<file path="config.mk">
export PLATFORM = asap7
export DESIGN_NAME = range_rand_gen_flat
export DESIGN_NICKNAME = d
export VERILOG_FILES = /design/src/rtl/range_rand_pkg.sv /design/src/rtl/range_rand_gen_if.sv /design/src/rtl/lfsr_galois.sv /design/src/rtl/range_rand_gen.sv /design/src/flat_wrapper.sv
export SDC_FILE = /design/constraint.sdc
export NUM_CORES = 1
export LEC_CHECK = 0
export BUFFER_PORTS_ARGS = -buffer_cell BUFx2_ASAP7_75t_R
export CAP_MARGIN = 30
export CORE_AREA = 2 2 10.1 10.3
export CORNER = BC
export DETAILED_ROUTE_END_ITERATION = 8
export DIE_AREA = 0 0 12.1 12.3
export PLACE_DENSITY = 0.81
export SLEW_MARGIN = 10
export SYNTH_ARGS = -nofsm -noshare
export SYNTH_HDL_FRONTEND = slang
export SYNTH_HIERARCHICAL = 1
export SYNTH_MINIMUM_KEEP_SIZE = 0
export SYNTH_SLANG_ARGS = --single-unit
export TNS_END_PERCENT = 5
</file>
<file path="constraint.sdc">
# times in ps, capacitances in fF
create_clock -name clk -period 234 [get_ports clk]
set_input_delay 23.4 -clock clk [delete_from_list [all_inputs] [get_ports clk]]
set_output_delay 23.4 -clock clk [all_outputs]
set_load 3 [all_outputs]
</file>
<file path="src/rtl/range_rand_pkg.sv">
// Shared types and LFSR helpers for the constrained-random source.
package range_rand_pkg;

    typedef enum logic [1:0] {IDLE, DRAW, HOLD} state_e;

    // x^16 + x^14 + x^13 + x^11 + 1, right-shifting Galois form
    localparam logic [15:0] LFSR_MASK = 16'hB400;
    localparam int unsigned LFSR_MAX_W = 32;

    function automatic logic [LFSR_MAX_W-1:0] lfsr_next(input logic [LFSR_MAX_W-1:0] s,
                                                        input logic [LFSR_MAX_W-1:0] mask);
        return (s >> 1) ^ (s[0] ? mask : '0);
    endfunction

endpackage

</file>
<file path="src/rtl/range_rand_gen_if.sv">
// Request/response and seed-load signals between a requester and range_rand_gen.
interface range_rand_gen_if #(
    parameter int unsigned WIDTH  = 8,
    parameter int unsigned LFSR_W = 16
);
    logic              req_valid;
    logic              req_ready;
    logic [WIDTH-1:0]  req_lo;
    logic              rsp_valid;
    logic              rsp_ready;
    logic [WIDTH-1:0]  rsp_data;
    logic              rsp_fallback;
    logic              seed_load;
    logic [LFSR_W-1:0] seed_val;

    modport master (
        output req_valid, req_lo, rsp_ready, seed_load, seed_val,
        input  req_ready, rsp_valid, rsp_data, rsp_fallback
    );

    modport slave (
        input  req_valid, req_lo, rsp_ready, seed_load, seed_val,
        output req_ready, rsp_valid, rsp_data, rsp_fallback
    );
endinterface

</file>
<file path="src/rtl/lfsr_galois.sv">
// Galois LFSR with step enable and parallel load (load wins over step).
module lfsr_galois
    import range_rand_pkg::*;
#(
    parameter int unsigned       LFSR_W = 16,
    parameter logic [LFSR_W-1:0] SEED   = LFSR_W'(16'hACE1)
) (
    input  logic              clk,
    input  logic              rst_n,
    input  logic              step,
    input  logic              load,
    input  logic [LFSR_W-1:0] load_val,
    output logic [LFSR_W-1:0] state
);

    logic [LFSR_W-1:0] state_q, state_d;

    always_comb begin
        state_d = state_q;
        if (load) begin
            state_d = load_val;
        end else if (step) begin
            state_d = LFSR_W'(lfsr_next(LFSR_MAX_W'(state_q), LFSR_MAX_W'(LFSR_MASK)));
        end
    end

    always_ff @(posedge clk) begin
        if (!rst_n) begin
            state_q <= SEED;
        end else begin
            state_q <= state_d;
        end
    end

    assign state = state_q;

endmodule

</file>
<file path="src/rtl/range_rand_gen.sv">
// Rejection-sampling random source: returns a value in [lo, 2^WIDTH-1], 0 for small lo,
// or lo itself with rsp_fallback set once MAX_TRIES candidates have been rejected.
module range_rand_gen
    import range_rand_pkg::*;
#(
    parameter int unsigned       WIDTH     = 8,
    parameter int unsigned       LFSR_W    = 16,
    parameter logic [LFSR_W-1:0] SEED      = LFSR_W'(16'hACE1),
    parameter int unsigned       THRESH    = 10,
    parameter int unsigned       MAX_TRIES = 16
) (
    input logic             clk,
    input logic             rst_n,
    range_rand_gen_if.slave bus
);

    localparam int unsigned TRIES_W = $clog2(MAX_TRIES + 1);

    state_e             state_q, state_d;
    logic [WIDTH-1:0]   lo_q, lo_d;
    logic [WIDTH-1:0]   data_q, data_d;
    logic               fb_q, fb_d;
    logic [TRIES_W-1:0] tries_q, tries_d, tries_inc;
    logic [LFSR_W-1:0]  lfsr_q, seed_eff;
    logic [WIDTH-1:0]   cand;
    logic               seed_take, lfsr_step;

    // Seeding is only honoured while idle so a draw in flight is never disturbed
    assign seed_take = bus.seed_load && (state_q == IDLE);
    assign lfsr_step = ~seed_take;
    assign seed_eff  = (bus.seed_val == '0) ? SEED : bus.seed_val;
    assign cand      = lfsr_q[WIDTH-1:0];
    assign tries_inc = tries_q + TRIES_W'(1);

    lfsr_galois #(
        .LFSR_W (LFSR_W),
        .SEED   (SEED)
    ) u_lfsr (
        .clk      (clk),
        .rst_n    (rst_n),
        .step     (lfsr_step),
        .load     (seed_take),
        .load_val (seed_eff),
        .state    (lfsr_q)
    );

    if (LFSR_W > WIDTH) begin : g_lfsr_hi
        logic unused_lfsr_hi;
        assign unused_lfsr_hi = ^lfsr_q[LFSR_W-1:WIDTH];
    end

    always_comb begin
        state_d = state_q;
        lo_d    = lo_q;
        tries_d = tries_q;
        data_d  = data_q;
        fb_d    = fb_q;
        unique case (state_q)
            IDLE: begin
                if (bus.req_valid) begin
                    lo_d    = bus.req_lo;
                    tries_d = '0;
                    if (bus.req_lo <= WIDTH'(THRESH)) begin
                        state_d = HOLD;
                        data_d  = '0;
                        fb_d    = 1'b0;
                    end else begin
                        state_d = DRAW;
                    end
                end
            end
            DRAW: begin
                if (cand >= lo_q) begin
                    state_d = HOLD;
                    data_d  = cand;
                    fb_d    = 1'b0;
                end else begin
                    tries_d = tries_inc;
                    if (tries_inc == TRIES_W'(MAX_TRIES)) begin
                        state_d = HOLD;
                        data_d  = lo_q;
                        fb_d    = 1'b1;
                    end
                end
            end
            HOLD: begin
                if (bus.rsp_ready) begin
                    state_d = IDLE;
                end
            end
            default: state_d = IDLE;
        endcase
    end

    always_ff @(posedge clk) begin
        if (!rst_n) begin
            state_q <= IDLE;
            lo_q    <= '0;
            tries_q <= '0;
            data_q  <= '0;
            fb_q    <= 1'b0;
        end else begin
            state_q <= state_d;
            lo_q    <= lo_d;
            tries_q <= tries_d;
            data_q  <= data_d;
            fb_q    <= fb_d;
        end
    end

    assign bus.req_ready    = (state_q == IDLE);
    assign bus.rsp_valid    = (state_q == HOLD);
    assign bus.rsp_data     = data_q;
    assign bus.rsp_fallback = fb_q;

endmodule
</file>
<file path="src/flat_wrapper.sv">
// flat-port wrapper written by rule: the top's interface ports become plain ports
module range_rand_gen_flat import range_rand_pkg::*;
#(
    parameter int unsigned       WIDTH     = 8,
    parameter int unsigned       LFSR_W    = 16,
    parameter logic [LFSR_W-1:0] SEED      = LFSR_W'(16'hACE1),
    parameter int unsigned       THRESH    = 10,
    parameter int unsigned       MAX_TRIES = 16
)
  (clk, rst_n, bus_req_valid, bus_req_lo, bus_rsp_ready, bus_seed_load, bus_seed_val, bus_req_ready, bus_rsp_valid, bus_rsp_data, bus_rsp_fallback);
  range_rand_gen_if #(.WIDTH(WIDTH), .LFSR_W(LFSR_W)) bus_i ();
  input logic clk;
  input logic rst_n;
  input wire logic [$bits(bus_i.req_valid)-1:0] bus_req_valid;
  input wire logic [$bits(bus_i.req_lo)-1:0] bus_req_lo;
  input wire logic [$bits(bus_i.rsp_ready)-1:0] bus_rsp_ready;
  input wire logic [$bits(bus_i.seed_load)-1:0] bus_seed_load;
  input wire logic [$bits(bus_i.seed_val)-1:0] bus_seed_val;
  output wire logic [$bits(bus_i.req_ready)-1:0] bus_req_ready;
  output wire logic [$bits(bus_i.rsp_valid)-1:0] bus_rsp_valid;
  output wire logic [$bits(bus_i.rsp_data)-1:0] bus_rsp_data;
  output wire logic [$bits(bus_i.rsp_fallback)-1:0] bus_rsp_fallback;
  assign bus_i.req_valid = bus_req_valid;
  assign bus_i.req_lo = bus_req_lo;
  assign bus_i.rsp_ready = bus_rsp_ready;
  assign bus_i.seed_load = bus_seed_load;
  assign bus_i.seed_val = bus_seed_val;
  assign bus_req_ready = bus_i.req_ready;
  assign bus_rsp_valid = bus_i.rsp_valid;
  assign bus_rsp_data = bus_i.rsp_data;
  assign bus_rsp_fallback = bus_i.rsp_fallback;
  range_rand_gen #(.WIDTH(WIDTH), .LFSR_W(LFSR_W), .SEED(SEED), .THRESH(THRESH), .MAX_TRIES(MAX_TRIES)) u_core (.clk(clk), .rst_n(rst_n), .bus(bus_i));
endmodule
</file>
Word level (Yosys, flattened, before mapping) --
Index checks and enable logic that the tools add are counted.
Cells by class: $add $sub $neg 1, magnitude comparators 2, eq/ne operators 8, multiplexer cells 22, bitwise operators 1, reductions and logical operators 8
Operator list (number):
- 2-to-1 mux 16 bit | 3
- 2-to-1 mux 8 bit | 4
- zero test 16 bit | 1
- one-hot mux 8 bit (2 select lines) | 1
- XOR 15 x 16 -> 16 bit | 1
- 2-to-1 mux 2 bit | 5
- 2-to-1 mux 5 bit | 2
- one-hot mux 5 bit (2 select lines) | 1
- greater-or-equal comparator 8 bit | 1
- <= comparator 8 x 4 -> 1 bit, second input constant | 1
- inequality test 2 bit, second input constant | 3
- one-hot mux 2 bit (3 select lines) | 1
- AND reduction 3 bit | 2
- adder 5 x 1 -> 5 bit, second input constant | 1
- equality test 5 bit, second input constant | 1
- 2-to-1 mux 1 bit | 4
- AND reduction 4 bit | 1
- inequality test 3 x 1 -> 1 bit, second input constant | 1
- equality test 2 x 1 -> 1 bit, second input constant | 1
- equality test 2 bit, second input constant | 1
- zero test 2 bit | 1
- inequality test 2 x 1 -> 1 bit, second input constant | 1
- one-hot mux 1 bit (2 select lines) | 1
- AND reduction 2 bit | 1
- 2 further kinds | 2
Word-level totals: bits in registers 40, input bits 29, output and inout port bits 11, word-level logic and storage cells 48

Depth between registers and ports, before layout --
depth after elaboration 5, mapped depth 9, mapped depth without buffers 7

By module --
Netlist, hierarchy kept.
By module, submodules not included:
- range_rand_gen | times used 1, cells an instance 175, area each 21.783 µm², sequential area each 6.998 µm²
- lfsr_galois | times used 1, cells an instance 110, area each 13.035 µm², sequential area each 4.666 µm²

Worst setup path after synthesis --
Ideal clock, no wire load.
path kind register to register, start register u_core.u_lfsr.state_q[6], in the netlist u_core/u_lfsr/state[6], end register u_core.tries_q[2], setup time 15.4 ps, arrival 208.9 ps, data required time 218.6 ps, slack 9.7 ps, cell stages (with the launch flop) 10, buffers on the path 2, period minus slack after synthesis 224.3 ps, path through DFFHQNx1 -> INVx1 -> XOR2x1 -> OA211x2 -> AO21x2 -> BUFx6f -> AOI21x1 -> BUFx6f -> AO21x1 -> AND4x2
On the way: longest elaborated chain between the ends 3
RTL lines:
- start, declared | RTL line lfsr_galois.sv:16 | logic [LFSR_W-1:0] state_q, state_d;
- start signal, assigned | RTL line lfsr_galois.sv:31 | state_q <= state_d;
- greater-or-equal comparator 8 bit | RTL line range_rand_gen.sv:73 | if (cand >= lo_q) begin
- inequality test 2 bit (no line)
- AND reduction 3 bit (no line)
- end signal, assigned | RTL line range_rand_gen.sv:105 | tries_q <= tries_d;
- end, declared | RTL line range_rand_gen.sv:23 | logic [TRIES_W-1:0] tries_q, tries_d, tries_inc;
Every way passes these cells. A chain may end at the register's enable or synchronous reset.

Worst setup path after layout --
start register u_core.u_lfsr.state_q[6], in the netlist u_core/u_lfsr/state[6], end register u_core.fb_q, in the netlist u_core/bus.rsp_fallback
On the way: longest elaborated chain between the ends 3, elaborated cells on any way between the ends 5, classes of those cells 1 x order compare; 1 x eq/ne; 2 x mux; 1 x reduce/logical
RTL lines:
- greater-or-equal comparator 8 bit (*) | RTL line range_rand_gen.sv:73
- inequality test 3 x 1 -> 1 bit (no line) or 2-to-1 mux 1 bit (tied branches)
- AND reduction 4 bit (no line) or one-hot mux 1 bit (2 select lines) (tied branches)
- end signal, assigned | RTL line range_rand_gen.sv:101 | fb_q <= 1'b0;
- end signal, assigned | RTL line range_rand_gen.sv:107 | fb_q <= fb_d;
- end, declared | RTL line range_rand_gen.sv:22 | logic fb_q, fb_d;
Every way passes the cells marked *; elsewhere a longest branch is shown, timed or not.

==> metrics.yaml <==
holdWs_ps: 2.50
routed_via_density: 6.37
finalSetupViolCount: 0
worst_slew_pin_slew_ps: 61.0
gp_congestion: 0.572
fp-row-count: 30
holdCritPathClass: "primary input to flip-flop"
clk_pin_slew_ps: 28
grt_pass1_vias: 2343
start_kind: "flip-flop"
wl_um: 638
finClkSkew_ps: 3.67
rsz0062_at_grt: "no"
cpPeakStageDelay_ps: 44
postSynthCellCount: 282
crit_top_cell: "OA211x2"
syn-num-nets: 311
p_sw_share_pct: 30.0
drv_cap: 0
clk_latency_ps: 40
io_pins: 40
numCtsBuffers: 5
finish.utilization_pct: 60.9
grt_start_max_net_pins: 20
cts_tree: "built"
fin_ws_ps: 14.0
period_needed_ps: 220
post-route-period-util_pct: 94.0
power.internal_mw: 0.515
seqPwrFrac_pct: 42.7
portBuffers: 39
htree_levels: 2
drc: 0
fp.dieW_um: 12.1
dr_total_vias: 2465
die_area_um2: 149
peakVddDrop_mv: 3.98
setup_tns_ps: 0
slew_headroom_pct: 80.9
drive_gt1_share_pct: 41.9
cp_max_fo: 8
place_hpwl_um: 526
grt_pass1_wl_um: 1060
pwr_density_cell_nw_per_um2: 18600
slowest_stage: "DFFHQNx1"
finalMaxSlewViolations: 0
clkPwrFrac_pct: 25.6
crit_family: "compound AO/OA/AOI/OAI gates"
initial_core_util_pct: 53.2
grt.overflow.total: 0
avgRoutedWirePerCell_um: 1.65
worstPathArrival_ps: 252
p_leak_nw: 25.1
cts_sinks: 40
die_y_um: 12.3
layout.nets: 355
drt_first_pass_iters: 4
syn_area_per_cell_um2: 0.123
yosysWarnings: 34
grt.total_usage_pct: 5.30
postRouteAntennaNets: 0
drt_iter0_markers: 57
final_hold_viol_count: 0
core_um2: 65.2
clock.fmax_ghz: 4.54
status: "complete, no violations"
antenna_cells: 0
fill_cells: 368
endpoint_kind: "flip-flop"
clockRootBuffer: "BUFx2"
dp_slack_ps: 12.0
p_sw_mw: 0.221
area_growth_syn_to_layout_pct: 14.5
fin_area_um2: 39.7
p_comb_share_pct: 31.7
synth_area_um2: 34.7
postCtsSetupBuffers: 0
cp.required_ps: 265
crit_chain: "INVx1, XOR2x1, OA211x2, OA211x2, AOI21x1, AND5x1, AO21x1"
cts_max_path_buffers: 2
placed_cell_area_um2: 38.6
critical_path_class: "flip-flop to flip-flop"
cp.buffers_inverters: 1
## layout by cell type (no fill, tap or decap), types with 4 or more instances in the layout
cell,n
BUFx2,46
INVx1,44
DFFHQNx1,40
AO21x1,30
NAND2x1,17
AND3x1,15
OA211x2,12
AND2x2,10
NOR2x1,10
OR2x2,10
AO21x2,10
BUFx3,10
OA21x2,9
OA22x2,7
OAI22x1,7
OR2x4,6
OR4x1,5
XOR2x2,5
AND4x1,5
AOI21x1,4
## metrics by stage
stage	cells	power (mW)
floorplan	282	0.531
global placement	378	0.556
detailed placement	378	0.557
CTS	387	0.738
global route	387	0.757
finish	387	0.737
## power by group through the flow
stage	sequential [mW]	clock (mW)	combinational, mW
CTS	0.315	0.190	0.234
global placement	0.324	0	0.231
finish	0.314	0.188	0.234
detailed placement	0.325	0	0.232
global route	0.316	0.196	0.244
floorplan	0.323	0	0.208
## final cells by class
cell class	count	area (um^2)	share of cell area (%)
multi-input cells	183	19.3	48.7
flip-flops and latches	40	11.7	29.4
repair buffers	51	3.94	9.92
inverters	45	2.03	5.10
well taps	60	1.75	4.41
clock buffers	8	0.991	2.50
## registers in the layout, indices dropped and copies added, names as in the netlist
name and flops:
u_core/bus.rsp_fallback 1, u_core/lo_q 8, u_core/state_q 2, u_core/bus.rsp_data 8, u_core/tries_q 5, u_core/u_lfsr/state 16
## routing by layer
| metal | vias up | GRT usage (%) | routed length (um) |
|---|---|---|---|
| M3 | 112 | 10.2 | 295 |
| M5 | 0 | 1.41 | 14 |
| M2 | 1280 | 11.4 | 265 |
| M1 | 1050 | - | - |
| M6 | 0 | 0 | 0 |
| M7 | - | 0 | 0 |
| M4 | 23 | 2.78 | 63 |
## worst register-to-register path: stages, from the launching register on
cell and delay, ps:
DFFHQNx1 44, INVx1 17, XOR2x1 21, OA211x2 29
OA211x2 30, AOI21x1 25, AND5x1 34, AO21x1 12
## repair_timing
| action | in CTS | in global routing |
|---|---|---|
| hold buffers | 1 | 0 |
| hold endpoints to repair | 1 | 0 |
| setup endpoints to repair | 0 | 2 |
| resized for setup | 0 | 1 |
## final timing paths
path                                from                 endpoint  slack, ps  cells after the start
hold reg to reg   u_core/bus.rsp_data[5]   u_core/bus.rsp_data[5]         36                      1
setup / recovery  u_core/u_lfsr/state[6]  u_core/bus.rsp_fallback         14                      7
hold / removal             bus_req_lo[2]           u_core/lo_q[2]          2                      2
setup reg to reg  u_core/u_lfsr/state[6]  u_core/bus.rsp_fallback         14                      7
Note: power is estimated with default switching activity, not from simulation.
